--- src/rtl/proc_bank_pkg.sv ---
// Shared types for the operand bank: operation and FSM encodings, index sizing.
package proc_bank_pkg;

  typedef enum logic [1:0] {
    OP_SUM = 2'b00,
    OP_XOR = 2'b01,
    OP_MAX = 2'b10,
    OP_MIN = 2'b11
  } op_e;

  typedef enum logic [1:0] {
    IDLE = 2'b00,
    RUN  = 2'b01,
    DONE = 2'b10
  } state_e;

  // Index counter width; a one-channel bank would still need a 1-bit index.
  function automatic int idx_width(input int channels);
    return (channels > 1) ? $clog2(channels) : 1;
  endfunction

endpackage

--- src/rtl/reduce_alu.sv ---
// Combinational reduction step y = f(a, b); carry reports the SUM carry-out only.
// sat_in is the sticky carry of the running reduction, used to hold saturation.
module reduce_alu #(
  parameter int WIDTH    = 4,
  parameter int SATURATE = 0
) (
  input  logic [WIDTH-1:0] a,
  input  logic [WIDTH-1:0] b,
  input  logic [1:0]       op,
  input  logic             sat_in,
  output logic [WIDTH-1:0] y,
  output logic             carry
);
  import proc_bank_pkg::*;

  logic [WIDTH:0] sum;

  assign sum = {1'b0, a} + {1'b0, b};

  always_comb begin
    y     = '0;
    carry = 1'b0;
    case (op_e'(op))
      OP_SUM: begin
        carry = sum[WIDTH];
        y     = sum[WIDTH-1:0];
        if ((SATURATE != 0) && (sat_in || sum[WIDTH])) begin
          y = '1;
        end
      end
      OP_XOR: y = a ^ b;
      OP_MAX: y = (a > b) ? a : b;
      OP_MIN: y = (a < b) ? a : b;
      default: y = '0;
    endcase
  end

endmodule

--- src/rtl/proc_node_bank.sv ---
// Operand bank plus sequential reducer: one channel per clock, result CHANNELS-1 edges after start.
// No backpressure; start is only accepted in IDLE, loads are accepted in every state.
module proc_node_bank #(
  parameter int WIDTH    = 4,
  parameter int CHANNELS = 4,
  parameter int SATURATE = 0
) (
  input  logic                clk,
  input  logic                rst_n,
  input  logic [WIDTH-1:0]    load_data,
  input  logic [CHANNELS-1:0] load_strobe,
  input  logic [1:0]          op,
  input  logic                start,
  output logic                busy,
  output logic [WIDTH-1:0]    result,
  output logic                result_valid,
  output logic                overflow,
  output logic [CHANNELS-1:0] chan_loaded
);
  import proc_bank_pkg::*;

  localparam int            IW       = idx_width(CHANNELS);
  localparam logic [IW-1:0] LAST_IDX = IW'(CHANNELS - 1);

  state_e           state, state_nxt;
  logic [WIDTH-1:0] bank [CHANNELS];
  logic [WIDTH-1:0] snap [CHANNELS];
  logic [WIDTH-1:0] acc;
  logic [IW-1:0]    idx;
  op_e              op_q;
  logic             carry_q;
  logic [WIDTH-1:0] alu_y;
  logic             alu_carry;
  logic             accept;
  logic             last;

  assign accept = (state == IDLE) && start;
  assign last   = (state == RUN) && (idx == LAST_IDX);

  // Both flags decode the state register directly, so they stay registered outputs.
  assign busy         = (state == RUN);
  assign result_valid = (state == DONE);

  always_ff @(posedge clk or negedge rst_n) begin
    if (!rst_n) begin
      state <= IDLE;
    end else begin
      state <= state_nxt;
    end
  end

  always_comb begin
    state_nxt = state;
    case (state)
      IDLE:    if (start) state_nxt = RUN;
      RUN:     if (idx == LAST_IDX) state_nxt = DONE;
      DONE:    state_nxt = IDLE;
      default: state_nxt = IDLE;
    endcase
  end

  // A strobe on the accept edge both reloads the bank and re-marks the channel.
  always_ff @(posedge clk or negedge rst_n) begin
    if (!rst_n) begin
      for (int i = 0; i < CHANNELS; i++) bank[i] <= '0;
      chan_loaded <= '0;
    end else begin
      for (int i = 0; i < CHANNELS; i++) begin
        if (load_strobe[i]) bank[i] <= load_data;
      end
      chan_loaded <= (accept ? '0 : chan_loaded) | load_strobe;
    end
  end

  reduce_alu #(
    .WIDTH    (WIDTH),
    .SATURATE (SATURATE)
  ) u_alu (
    .a      (acc),
    .b      (snap[idx]),
    .op     (op_q),
    .sat_in (carry_q),
    .y      (alu_y),
    .carry  (alu_carry)
  );

  always_ff @(posedge clk or negedge rst_n) begin
    if (!rst_n) begin
      for (int i = 0; i < CHANNELS; i++) snap[i] <= '0;
      acc      <= '0;
      idx      <= '0;
      op_q     <= OP_SUM;
      carry_q  <= 1'b0;
      result   <= '0;
      overflow <= 1'b0;
    end else if (accept) begin
      for (int i = 0; i < CHANNELS; i++) snap[i] <= bank[i];
      op_q    <= op_e'(op);
      acc     <= bank[0];
      idx     <= IW'(1);
      carry_q <= 1'b0;
    end else if (state == RUN) begin
      acc     <= alu_y;
      carry_q <= carry_q | alu_carry;
      idx     <= last ? '0 : idx + 1'b1;
      if (last) begin
        result   <= alu_y;
        overflow <= carry_q | alu_carry;
      end
    end
  end

endmodule

--- config.mk ---
export PLATFORM = asap7
export DESIGN_NAME = proc_node_bank
export DESIGN_NICKNAME = d
export VERILOG_FILES = /design/src/rtl/proc_bank_pkg.sv /design/src/rtl/reduce_alu.sv /design/src/rtl/proc_node_bank.sv
export SDC_FILE = /design/constraint.sdc
export NUM_CORES = 1
export LEC_CHECK = 0
export BUFFER_PORTS_ARGS = -buffer_cell BUFx2_ASAP7_75t_R
export CELL_PAD_IN_SITES_DETAIL_PLACEMENT = 0
export CELL_PAD_IN_SITES_GLOBAL_PLACEMENT = 1
export CORE_ASPECT_RATIO = 0.75
export CORE_MARGIN = 2.5
export CORE_UTILIZATION = 50
export CORNER = WC
export CTS_CLUSTER_SIZE = 8
export DETAILED_ROUTE_END_ITERATION = 8
export PLACE_DENSITY_LB_ADDON = 0.15
export SYNTH_ARGS = -nofsm -noshare
export SYNTH_HDL_FRONTEND = slang
export SYNTH_SLANG_ARGS = --single-unit
--- constraint.sdc ---
# times in ps, capacitances in fF
create_clock -name clk -period 1160 [get_ports clk]
set_input_delay 232 -clock clk [delete_from_list [all_inputs] [get_ports clk]]
set_output_delay 232 -clock clk [all_outputs]
set_load 5 [all_outputs]
# Word-level counts from Yosys, hierarchy flattened

Cells that the tools add are included.

Register bits after elaboration: 52
Latch bits: 0
Bits in writable memories: 0
ROM bits: 0
Output and inout port bits: 11
Memories: 0

$add $sub $neg: 2
Multipliers: 0
Div/mod/pow operators: 0
Order comparisons: 3
Eq/ne operators: 8
Shift operators: 0
Mux-type cells: 18
Bitwise gates (word level): 5
Reduce and logical (&&, ||, !) cells: 7

Operators by type and width:

| operator              | count |
|---|---|
| $mux W4               | 7 |
| $pmux W4 S4           | 1 |
| $mux W2               | 5 |
| $bmux W4 S2           | 1 |
| $eq A2 B2 Y1 const B  | 4 |
| $add A4 B4 Y5         | 1 |
| $eq A2 B1 Y1 const B  | 2 |
| $gt A4 B4 Y1          | 1 |
| $logic_not A2 Y1      | 2 |
| $lt A4 B4 Y1          | 1 |
| $or A4 B4 Y4          | 1 |
| $pmux W2 S2           | 1 |
| $xor A4 B4 Y4         | 1 |
| $ge A3 B3 Y1 const B  | 1 |
| $mux W1               | 3 |
| $not A2 Y3            | 1 |
| $reduce_and A3 Y1     | 1 |
| $add A2 B1 Y2 const B | 1 |
| $logic_and A1 B1 Y1   | 2 |
| $ne A2 B1 Y1 const B  | 1 |
| $ne A2 B2 Y1 const B  | 1 |
| $reduce_and A2 Y1     | 1 |
| $reduce_bool A2 Y1    | 1 |
| $not A1 Y1            | 1 |
| $or A1 B1 Y1          | 1 |

# Depth between registers and ports, before layout

Gate-level depths: netlist (run 1).

Depth after elaboration: 9
Depth in mapped cells: 13
Gate-level depth less buffers: 11

# Modules after synthesis

From an unflattened synthesis (run 1), not the netlist that was laid out.

Cells, all modules: 288
Area total of the unflattened synthesis: 41.086 µm²

Modules (own cells, without submodules):

| module         | times used | cells each | area an instance (µm²) |
|---|---|---|---|
| proc_node_bank | 1          | 229        | 35.007 |
| reduce_alu     | 1          | 59         | 6.080 |

# Least setup slack after synthesis (run 1)

OpenSTA, ideal clock, no wires.

Path type: register -> register
Start: register idx[1]
End: register acc[2]
Library setup time: 35.9 ps
Arrival time: 595.4 ps
Data required time: 1124.1 ps
Slack: 528.8 ps
Cell stages (with the launch flop): 13
Clock period less this slack: 631.2 ps
Cell sequence: DFFASRHQNx1 -> BUFx12f -> BUFx12f -> OA21x2 -> AND2x2 -> AOI21x1 -> NOR2x1 -> FAx1 -> FAx1 -> AND2x2 -> AO21x1 -> AO32x1 -> AO221x1

Longest elaborated chain between the ends: 9

RTL lines:

| what                                                | RTL line                           | RTL |
|---|---|---|
| start: declaration                                  | proc_node_bank.sv:29               | `logic [IW-1:0] idx;` |
| start signal: assignment                            | proc_node_bank.sv:105              | `idx <= last ? '0 : idx + 1'b1;` |
| $not A2 Y3 (not written as such) *                  | proc_node_bank.sv:80               | `.b (snap[idx]),` |
| $bmux W4 S2 *                                       | proc_node_bank.sv:80               |  |
| $mux W4 (not written as such) * (2 in series)       | proc_node_bank.sv:80               |  |
| $lt A4 B4 Y1 / $gt A4 B4 Y1 (equally long branches) | reduce_alu.sv:33, reduce_alu.sv:32 |  |
| $mux W4, on equally long branches                   | reduce_alu.sv:33, reduce_alu.sv:32 |  |
| $pmux W4 S4 *                                       | reduce_alu.sv:23                   | `case (op_e'(op))` |
| $mux W4 *                                           | proc_node_bank.sv:102              | `end else if (state == RUN) begin` |
| $mux W4 *                                           | proc_node_bank.sv:96               | `end else if (accept) begin` |
| end signal: assignment                              | proc_node_bank.sv:99               | `acc <= bank[0];` |
| end signal: assignment                              | proc_node_bank.sv:103              | `acc <= alu_y;` |
| end: declaration                                    | proc_node_bank.sv:28               | `logic [WIDTH-1:0] acc;` |

Every way passes the cells marked *; elsewhere a longest branch is shown, timed or not. The select of a mux whose other input is x is not followed.
A chain may end at the register's enable or synchronous reset.

# Worst setup path after layout (run 1)

Same ends and word-level chain as after synthesis.

==> results of run 1 <==
## final cells by class
| type | count | share of cell area, % |
|---|---|---|
| Clock buffer | 7 | 1.39 |
| Tie cell | 52 | 4.93 |
| Timing Repair Buffer | 26 | 4.11 |
| Tap cell | 56 | 3.54 |
| Inverter | 33 | 3.25 |
| Multi-Input combinational cell | 182 | 39.4 |
| Sequential cell | 52 | 42.7 |
| Clock inverter | 1 | 0.695 |
## state kept, by name, summed over array words and instances, names as in the netlist
name         cells
bank            16
snap            16
acc              4
chan_loaded      4
result           4
idx              2
op_q             2
state            2
carry_q          1
overflow         1
## synthesized netlist by cell type, types with 2 or more instances
cell         count  area share (%)
DFFASRHQNx1     52              47
AO21x1          38             8.0
INVx1           32             3.4
NAND2x1         23             4.8
NOR2x1          23             4.8
OA21x2          18             4.4
AND2x2          16             3.4
BUFx2           14             2.5
AOI21x1         11             3.1
AND3x1           8             1.7
OA211x2          6             1.7
OR3x1            6             1.3
OR2x2            5             1.1
BUFx12f          4             2.5
MAJx2            4             1.3
OAI21x1          4             1.1
AO221x1          3             1.1
AO21x2           2            0.49
FAx1             2            0.98
OA22x2           2            0.70
XNOR2x2          2            0.77
## stage by stage
stage          power [µW]  cell area, µm²  hold WS, ps
2_1_floorplan         219            43.9         81.8
3_3_place_gp          222            45.2         85.2
3_5_place_dp          222            45.2         86.0
4_1_cts               243            46.1         83.5
5_1_grt               253            46.1         86.8
6_report              243            46.1         83.8
## power breakdown
group	switching (µW)	leakage [µW]	internal, µW
Combinational	73.1	0.236	70.1
Clock	13.3	0.0118	7.59
Sequential	16.6	0.130	61.9
## per-layer routing
layer  global-route usage [%]  up-vias  part of all wire [%]
M7                          0        -                     0
M6                          0        0                     0
M5                       1.09        0                   3.1
M4                       1.81       23                    13
M3                       7.54      177                    42
M2                       12.1     1525                    42
M1                          -     1010                     -
## worst reg2reg max path, stage by stage, from the launching register on
cell         delay (ps)
DFFASRHQNx1         201
NAND2x1              30
OA21x2               37
AND2x2               33
AOI21x1              62
NOR2x1               43
FAx1                 52
FAx1                 98
AND2x2               38
AO21x1               22
AO32x1               41
AO221x1              40
## how the worst min path moves through the flow
stage                         start  cells after the start  slack (ps)              endpoint
2_1_floorplan  snap[11]$_DFFE_PN0P_                      1          82  snap[11]$_DFFE_PN0P_
3_3_place_gp   snap[15]$_DFFE_PN0P_                      1          85  snap[15]$_DFFE_PN0P_
3_5_place_dp   snap[15]$_DFFE_PN0P_                      1          86  snap[15]$_DFFE_PN0P_
4_1_cts        snap[15]$_DFFE_PN0P_                      1          83  snap[15]$_DFFE_PN0P_
5_1_grt        snap[15]$_DFFE_PN0P_                      1          87  snap[15]$_DFFE_PN0P_
6_report       snap[15]$_DFFE_PN0P_                      1          84  snap[15]$_DFFE_PN0P_
## cell families after synthesis
| logic type | count (synthesis) |
|---|---|
| xor gates and xnor gates | 3 |
| buffers and inverters | 52 |
| adders and majority gates | 6 |
| other | 1 |
| DFF | 52 |
| AOI/OAI and AO/OA | 89 |
| and+or+nand+nor | 84 |
==> metrics, run 1 <==
status=finished clean; Clock Latency Late Sink=around 88 ps; Clock Path Buffers=2; sinks on the clock net=52; placed insts=roughly 400; R2R cell count=11; Wirelength per Cell=approximately 1.9 µm; Yosys warning count=1; grt total ovfl=0; CP cell instances=NAND2x1 -> OA21x2 -> AND2x2 -> AOI21x1 -> NOR2x1 -> FAx1 -> FAx1 -> AND2x2 -> AO21x1 -> AO32x1 -> AO221x1; final core occ=approximately three fifths; crit path buf inv count=0; Simple-Gate Fraction of Synth Area=between 15 and 20%; Iter 0 DRT Violations=72; Routed Wire Length=771 µm; RSZ-0062 raised after global routing=false; I/O Buffers=23; vias in the first global route=2285; DR pass1 iterations=4; Critical Path Fanout Max=19; synthesized area per cell=~0.15 µm²; flip-flop and latch area=19.7 µm²; post-synthesis compound-gate area fraction=between 20 and 25%; Rel. slew slack=26.9%; slowest stage cell, crit path=DFFASRHQNx1; routability cong.=0.580; Worst setup EP type=flip-flop; crit path to=acc[2]$_DFFE_PN0P_; VDD IR-drop max=between 1.5 and 2 mV; Final Max Tran Viols=0; CTS tree=done; wl on M2=324 µm; FP Rows=28; worst-margin pin slew=234 ps; CTS Buf Count=5; Final Critical Period=722 ps; xor-xnor portion of the synthesized cell area=1.19%; Resized Gates After CTS=0; Max Clock Freq=1.38 GHz; power per cell area=5260 mW/mm²; Clk Tree Root Cell=BUFx2; Crit Path Class=reg2reg; setup slack, reg-to-reg=438 ps; setup violators final=0; main combinational cell family by area after synthesis=compound AO/OA/AOI/OAI gates; Hold Buf Count CTS=0; Crit. path cell count=11; Fin. Hold Viols=0; # diodes=0; Worst Skew=10.8 ps; Clock Pin Slew Worst Setup and Hold Paths=75 ps; synthesized cell area=roughly 42 µm²; die area=200 µm²; Nets=367; most frequent cells in the layout=DFFASRHQNx1, TIEHIx1, AO21x1, INVx1, BUFx2; final antenna-violating net count=0; Final HPWL DP=577 µm; fillers=430; Hold Crit Class=reg2reg; Core Box Area=79.2 µm²; max_cap viols=0; Final Worst Setup Slack=around 440 ps; post-route setup TNS=0 ps; WL M4=98 µm; r2r endpoint=acc[2]$_DFFE_PN0P_; adder-cell share of the synthesized area=2.24%; CP Launch Type=flip-flop; setup slack at placement=roughly 450 ps; H-tree levels=2; synthesis-to-finish area growth=10.8%; leakage power=0.379 µW; share of cells above drive strength 1=26.1%; Synth cell types=33; largest net degree at the start of global routing=32; reg2reg start=idx[1]$_DFFE_PN0P_; M3 WL post-DR=roughly 320 µm; Die Ht=12.9 µm; Die X=15.5 µm; global-route wire length before repair=1.21 mm; fin crit share=62.3%; Worst setup startpoint=idx[1]$_DFFE_PN0P_; vias=2735; Crit path max-delay family=compound AO/OA/AOI/OAI gates; Worst EP required=about 1200 ps; DR vias/cell=between 6 and 7; Post-route DRC=0; fraction of registers with async set/reset=between 90% and 100%; total track usage=4.61%; FF+latch count, synth=52; Synth Instances=287; footprint of the multi-input gates=18.2 µm²; # IOs=24; final cell count without fillers=409; largest stage delay on the critical path=201 ps; initial core utilization=52.6%; sequential share of the synthesized area=47.3%; CP Data Arrival Time=around 780 ps; Primary FF master, synth=DFFASRHQNx1; postcts setup bufs=0
(Power assumes the default switching activity.)
==> run 2: changes to the inputs <==
- ABC_AREA: default -> 1
- CORE_UTILIZATION: 50 -> 44
- clock period: 1160 -> 590 ps (I/O delays scaled with it)
==> run 2 against run 1 <==
  * Critical path depth stayed put
  * Clock power up 100%
  * Sequential share of layout area decreased by 2.3 points
  * Clock skew decreased by 4.1 ps
  * Via count rose by 2.4%
==> metrics, run 2 <==
status=finished clean; final cell count without fillers=441; Final HPWL DP=between 600 and 700 µm; CP cell instances=INVx2 -> NAND2x1 -> OAI22x1 -> NOR2x1 -> NOR2x1 -> FAx1 -> FAx1 -> AOI22x1 -> OAI21x1 -> OAI21x1 -> NAND2x1; die area=221 µm²; R2R cell count=11; CP Launch Type=flip-flop; reg2reg start=idx[1]$_DFFE_PN0P_; power per cell area=between 9000 and 10000 mW/mm²; global-route wire length before repair=roughly 1.3 mm; Synth area leaders=DFFASRHQNx1, NOR2x1, OAI21x1; Core Box Area=between 90 and 100 µm²; final core occ=53.4%; final antenna-violating net count=0; Worst Skew=~6.8 ps; setup slack, reg-to-reg=35 ps; most frequent cell after synthesis=DFFASRHQNx1; synthesized cell area=~43 µm²; Critical Path Fanout Max=4; VDD IR-drop max=6.09 mV; sequential share of the synthesized area=a little under half; main combinational cell family by area after synthesis=compound AO/OA/AOI/OAI gates; DR vias/cell=6.35; RSZ-0062 raised after global routing=false; fillers=521; FF+latch count, synth=52; Simple-Gate Fraction of Synth Area=between 20 and 25%; Clock Latency Late Sink=87 ps; vias in the first global route=2564; post-synthesis compound-gate area fraction=23.7%; Largest regs=bank (16), snap (16); Final Worst Setup Slack=between 30 and 40 ps; Final Critical Period=555 ps; placed insts=432; Synth cell types=26; CTS tree=done; Primary FF master, synth=DFFASRHQNx1; Max Clock Freq=1.80 GHz; Worst setup EP type=flip-flop; Hold Crit Class=in2async; Rel. slew slack=42.2%; largest net degree at the start of global routing=28; Clock Pin Slew Worst Setup and Hold Paths=roughly 46 ps; Nets=395; setup violators final=0; total track usage=4.56%; synthesis-to-finish area growth=14.9%; max_cap viols=0; leakage power=0.409 µW; Die Ht=13.5 µm; Worst setup startpoint=idx[1]$_DFFE_PN0P_; r2r endpoint=acc[2]$_DFFE_PN0P_; # diodes=0; vias=between 2000 and 3000; FP Rows=30; slowest stage cell, crit path=DFFASRHQNx1; share of cells above drive strength 1=a little over a fifth; Crit path max-delay family=adder cells; most frequent cells in the layout=DFFASRHQNx1, TIEHIx1, NOR2x1, INVx1, AO21x1; Iter 0 DRT Violations=roughly 70; CTS Buf Count=5; xor-xnor portion of the synthesized cell area=less than 1%; Power, Total=between 400 and 500 µW; post-route setup TNS=0 ps; Post-synth top cells=DFFASRHQNx1, NOR2x1, INVx1; Post-route DRC=0; Yosys warning count=1; Synth Instances=301; Die X=around 16 µm; worst-margin pin slew=around 180 ps; I/O Buffers=23; largest stage delay on the critical path=between 100 and 150 ps; Crit Path Class=reg2reg; H-tree levels=2; Yosys top cell by area=DFFASRHQNx1; Final Max Tran Viols=0; fin crit share=a little over nine tenths; DR pass1 iterations=2; crit path buf inv count=1; Worst EP required=648 ps; Wirelength per Cell=1.80 µm; sinks on the clock net=52; synthesized area per cell=between 0.1 and 0.15 µm²; fraction of registers with async set/reset=100%; routability cong.=0.567; setup slack at placement=4.70 ps; Routed Wire Length=792 µm; footprint of the multi-input gates=20.0 µm²; Synth top area share=46.4%; Clk Tree Root Cell=BUFx4; CP Data Arrival Time=613 ps; # IOs=24; Clock Path Buffers=2; Fin. Hold Viols=0; initial core utilization=46.5%; flip-flop and latch area=approximately 20 µm²; adder-cell share of the synthesized area=1.27%; grt total ovfl=0
-- run 2: worst max path at each step --
stage	cells past startpoint	end	slack, ps
floorplan	12	carry_q$_DFFE_PN0P_	16
global placement	11	acc[2]$_DFFE_PN0P_	11
detailed placement	11	acc[2]$_DFFE_PN0P_	5
CTS	12	acc[2]$_DFFE_PN0P_	28
global route	11	acc[2]$_DFFE_PN0P_	3
finish	11	acc[2]$_DFFE_PN0P_	35
-- run 2: report_power, final --
group | internal (µW) | switching (µW) | total (µW)
combinational | 117 | 176 | 292
sequential | 117 | 26.5 | 143
clock | 14.9 | 26.7 | 41.7
-- run 2: logic make-up (layout without fill, tap and decap cells) --
group                      count (synthesis)  after routing
AOI/OAI and AO/OA                         93             93
xor gates and xnor gates                   1              1
adders and majority gates                  3              3
buffers and inverters                     52             81
DFF                                       52             52
other                                      1             52
and+or+nand+nor                           99             99
-- run 2: worst register-to-register path, stage by stage, from the launching register on --
cell and delay [ps]:
DFFASRHQNx1 123, INVx2 35, NAND2x1 35, OAI22x1 32, NOR2x1 36, NOR2x1 32
FAx1 52, FAx1 90, AOI22x1 28, OAI21x1 22, OAI21x1 21, NAND2x1 23
-- run 2: cell type report --
class                   instances  share of cell area, %
flip-flops and latches         52                   40.4
inverters                      40                   3.73
repair buffers                 33                   5.11
well taps                      60                   3.58
clock buffers                   6                   1.19
clock inverters                 2                  0.388
tie cells                      52                   4.66
multi-input cells             196                   40.9
-- run 2: per-layer routing --
| metal | vias up | GRT usage, % | wire length (µm) |
|---|---|---|---|
| M1 | 1064 | - | - |
| M2 | 1582 | 11.5 | 343 |
| M3 | 131 | 7.97 | 350 |
| M4 | 23 | 1.62 | 73 |
| M5 | 0 | 1.20 | 25 |
| M6 | 0 | 0 | 0 |
| M7 | - | 0 | 0 |
-- run 2: repair_timing --
action	4_1_cts	5_1_grt
endpoints found under the setup margin	3	1
hold buffers	0	0
cloned	0	0
resized for setup	0	2
setup buffers	1	0
-- run 2: metrics by stage --
| step | area (µm²) | hold slack (ps) |
|---|---|---|
| after floorplan | 44.7 | 82.2 |
| after global placement | 47.8 | 86.7 |
| after detailed placement | 47.8 | 87.0 |
| after CTS | 48.7 | 53.7 |
| after global routing | 48.8 | 50.9 |
| final | 48.8 | 52.6 |
==> run 3: changes to the inputs <==
- ABC_AREA: 1 -> 0
- CELL_PAD_IN_SITES_DETAIL_PLACEMENT: 0 -> 1
==> run 3 against run 2 <==
  * Maximum frequency shrank 6.1%
  * Final cell count fell by 3.4%
  * Largest cell class is now flip-flops and latches
  * Die area is 1.3% lower
  * The flow now finishes with violations (negative setup slack)
  * Critical path depth increased by 1
  * Hold slack better by 7.0 ps
  * First-iteration DRC count decreased by 21%
  * Clock power is 13% higher
  * Non-clock buffer count increased by 5
  * Largest power group unchanged
  * Final area shrank 1.7%
==> metrics, run 3 (synthesized netlist as in run 1, its figures left out) <==
status=finished, violations left; failing checks=negative setup slack; initial core utilization=46.0%; # diodes=0; DR vias/cell=6.50; CP Data Arrival Time=672 ps; Final Worst Setup Slack=-0.856 ps; leakage power=0.407 µW; CP Launch Type=flip-flop; Top Metal Used=M5; Largest regs=bank (16), snap (16); slowest stage cell, crit path=DFFASRHQNx1; Clock Pin Slew Worst Setup and Hold Paths=46 ps; largest net degree at the start of global routing=30; fin crit share=100%; sinks on the clock net=52; fillers=621; CTS tree=done; Wirelength per Cell=2.03 µm; Pint=304 µW; Clk pwr share=under 10%; Crit Path Class=reg2reg; final cell count without fillers=426; Nets=380; most frequent cells in the layout=DFFASRHQNx1, TIEHIx1, AO21x1, BUFx2, INVx1; Worst setup EP type=flip-flop; Critical Path Fanout Max=3; WL M4=76 µm; VDD IR-drop max=4.24 mV; Fin. Hold Viols=0; Core Box Area=90.5 µm²; Clock Latency Late Sink=87 ps; wl on M2=365 µm; H-tree levels=2; max_cap viols=0; Routed Wire Length=866 µm; grt total ovfl=0; FP Rows=30; total track usage=4.76%; vias in the first global route=2533; worst-margin pin slew=roughly 260 ps; most frequent CP cell=FAx1; M3 WL post-DR=395 µm; final antenna-violating net count=0; vias=2768; largest stage delay on the critical path=118 ps; share of cells above drive strength 1=29.2%; CTS Buf Count=5; power per cell area=10900 mW/mm²; CP cell instances=BUFx6f -> NAND2x2 -> OA21x2 -> AND2x4 -> AOI21x1 -> NOR2x1 -> FAx1 -> FAx1 -> AND2x2 -> AO21x1 -> AO32x1 -> AO221x1; Power, Total=521 µW; Post-route DRC=0; flip-flop and latch area=19.7 µm²; power share of the sequential group=28.6%; Final HPWL DP=approximately 650 µm; Die Ht=13.4 µm; die area=roughly 220 µm²; Worst Skew=between 7 and 8 ps; placed insts=about 410; post-route setup TNS=-0.856 ps; I/O Buffers=23; Final Critical Period=591 ps; Psw=217 µW; sw frac=41.6%; global-route wire length before repair=1.33 mm; Max Clock Freq=1.69 GHz; Worst EP required=671 ps; DR pass1 iterations=2; Clock Path Buffers=2; Clk Tree Root Cell=BUFx4; routability cong.=0.560; logic gate share of total power=between 60% and 70%; setup violators final=1; # IOs=24; footprint of the multi-input gates=18.5 µm²; Hold Crit Class=in2reg; Final Max Tran Viols=0; RSZ-0062 raised after global routing=true; Die X=16.2 µm; synthesis-to-finish area growth=15.2%; Rel. slew slack=18.1%; Iter 0 DRT Violations=54
## run 3: worst max-delay path, delay by kind of cell, from the launching register on
family,cells,cell delay (ps)
AO/OA/AOI/OAI,5,180
adder cells (fa/ha/maj),2,139
flip-flops,1,118
buffers and inverters,1,41
AND/OR/NAND/NOR,4,107
## run 3: worst paths after layout
path,from,endpoint,slack (ps),cells after the start
min,load_data[1],bank[1]$_DFFE_PN0P_,60,2
max,idx[1]$_DFFE_PN0P_,acc[2]$_DFFE_PN0P_,-0.9,12
min reg2reg,snap[11]$_DFFE_PN0P_,snap[11]$_DFFE_PN0P_,85,1
min in group asynchronous,rst_n,result[0]$_DFFE_PN0P_,61,1
max reg2reg,idx[1]$_DFFE_PN0P_,acc[2]$_DFFE_PN0P_,-0.9,12
max in group asynchronous,rst_n,snap[8]$_DFFE_PN0P_,376,2
## run 3: layout make-up
cell class / instances / share of cell area, %
tie cells: 52 / 4.74
well taps: 60 / 3.65
flip-flops and latches: 52 / 41.1
clock inverters: 1 / 0.668
clock buffers: 7 / 1.64
inverters: 33 / 3.16
multi-input cells: 183 / 38.6
repair buffers: 38 / 6.50
## run 3: per-stage QoR
step / util (%) / area, µm² / setup WS [ps] / hold slack [ps]
floorplan: - / 43.9 / -38.3 / 81.8
detailed placement: 50.8 / 46.0 / 5.31 / 87.7
global placement: 50.8 / 46.0 / 12.7 / 87.1
finish: 53.0 / 48.0 / -0.856 / 59.6
global route: 53.0 / 48.0 / -21.8 / 55.4
CTS: 52.0 / 47.1 / -1.43 / 59.2
## run 3: timing repair
item,in CTS,in global routing
resized for setup,0,4
hold buffers,0,0
endpoints found under the setup margin,1,5
cloned,0,1
setup buffers,0,5
pin swaps,0,2
## run 3: power by group through the flow
| stage | sequential [µW] | clock (µW) | combinational (µW) |
|---|---|---|---|
| 5_1_grt | 151 | 50.6 | 342 |
| 4_1_cts | 148 | 48.0 | 300 |
| 6_report | 149 | 47.2 | 325 |
| 2_1_floorplan | 142 | 0 | 288 |
| 3_3_place_gp | 150 | 0 | 296 |
| 3_5_place_dp | 151 | 0 | 299 |
## run 3: layer usage
layer / GRT usage [%] / vias up
M2: 11.8 / 1592
M4: 1.74 / 25
M6: 0 / 0
M3: 8.40 / 110
M1: - / 1041
M7: 0 / -
M5: 1.31 / 0
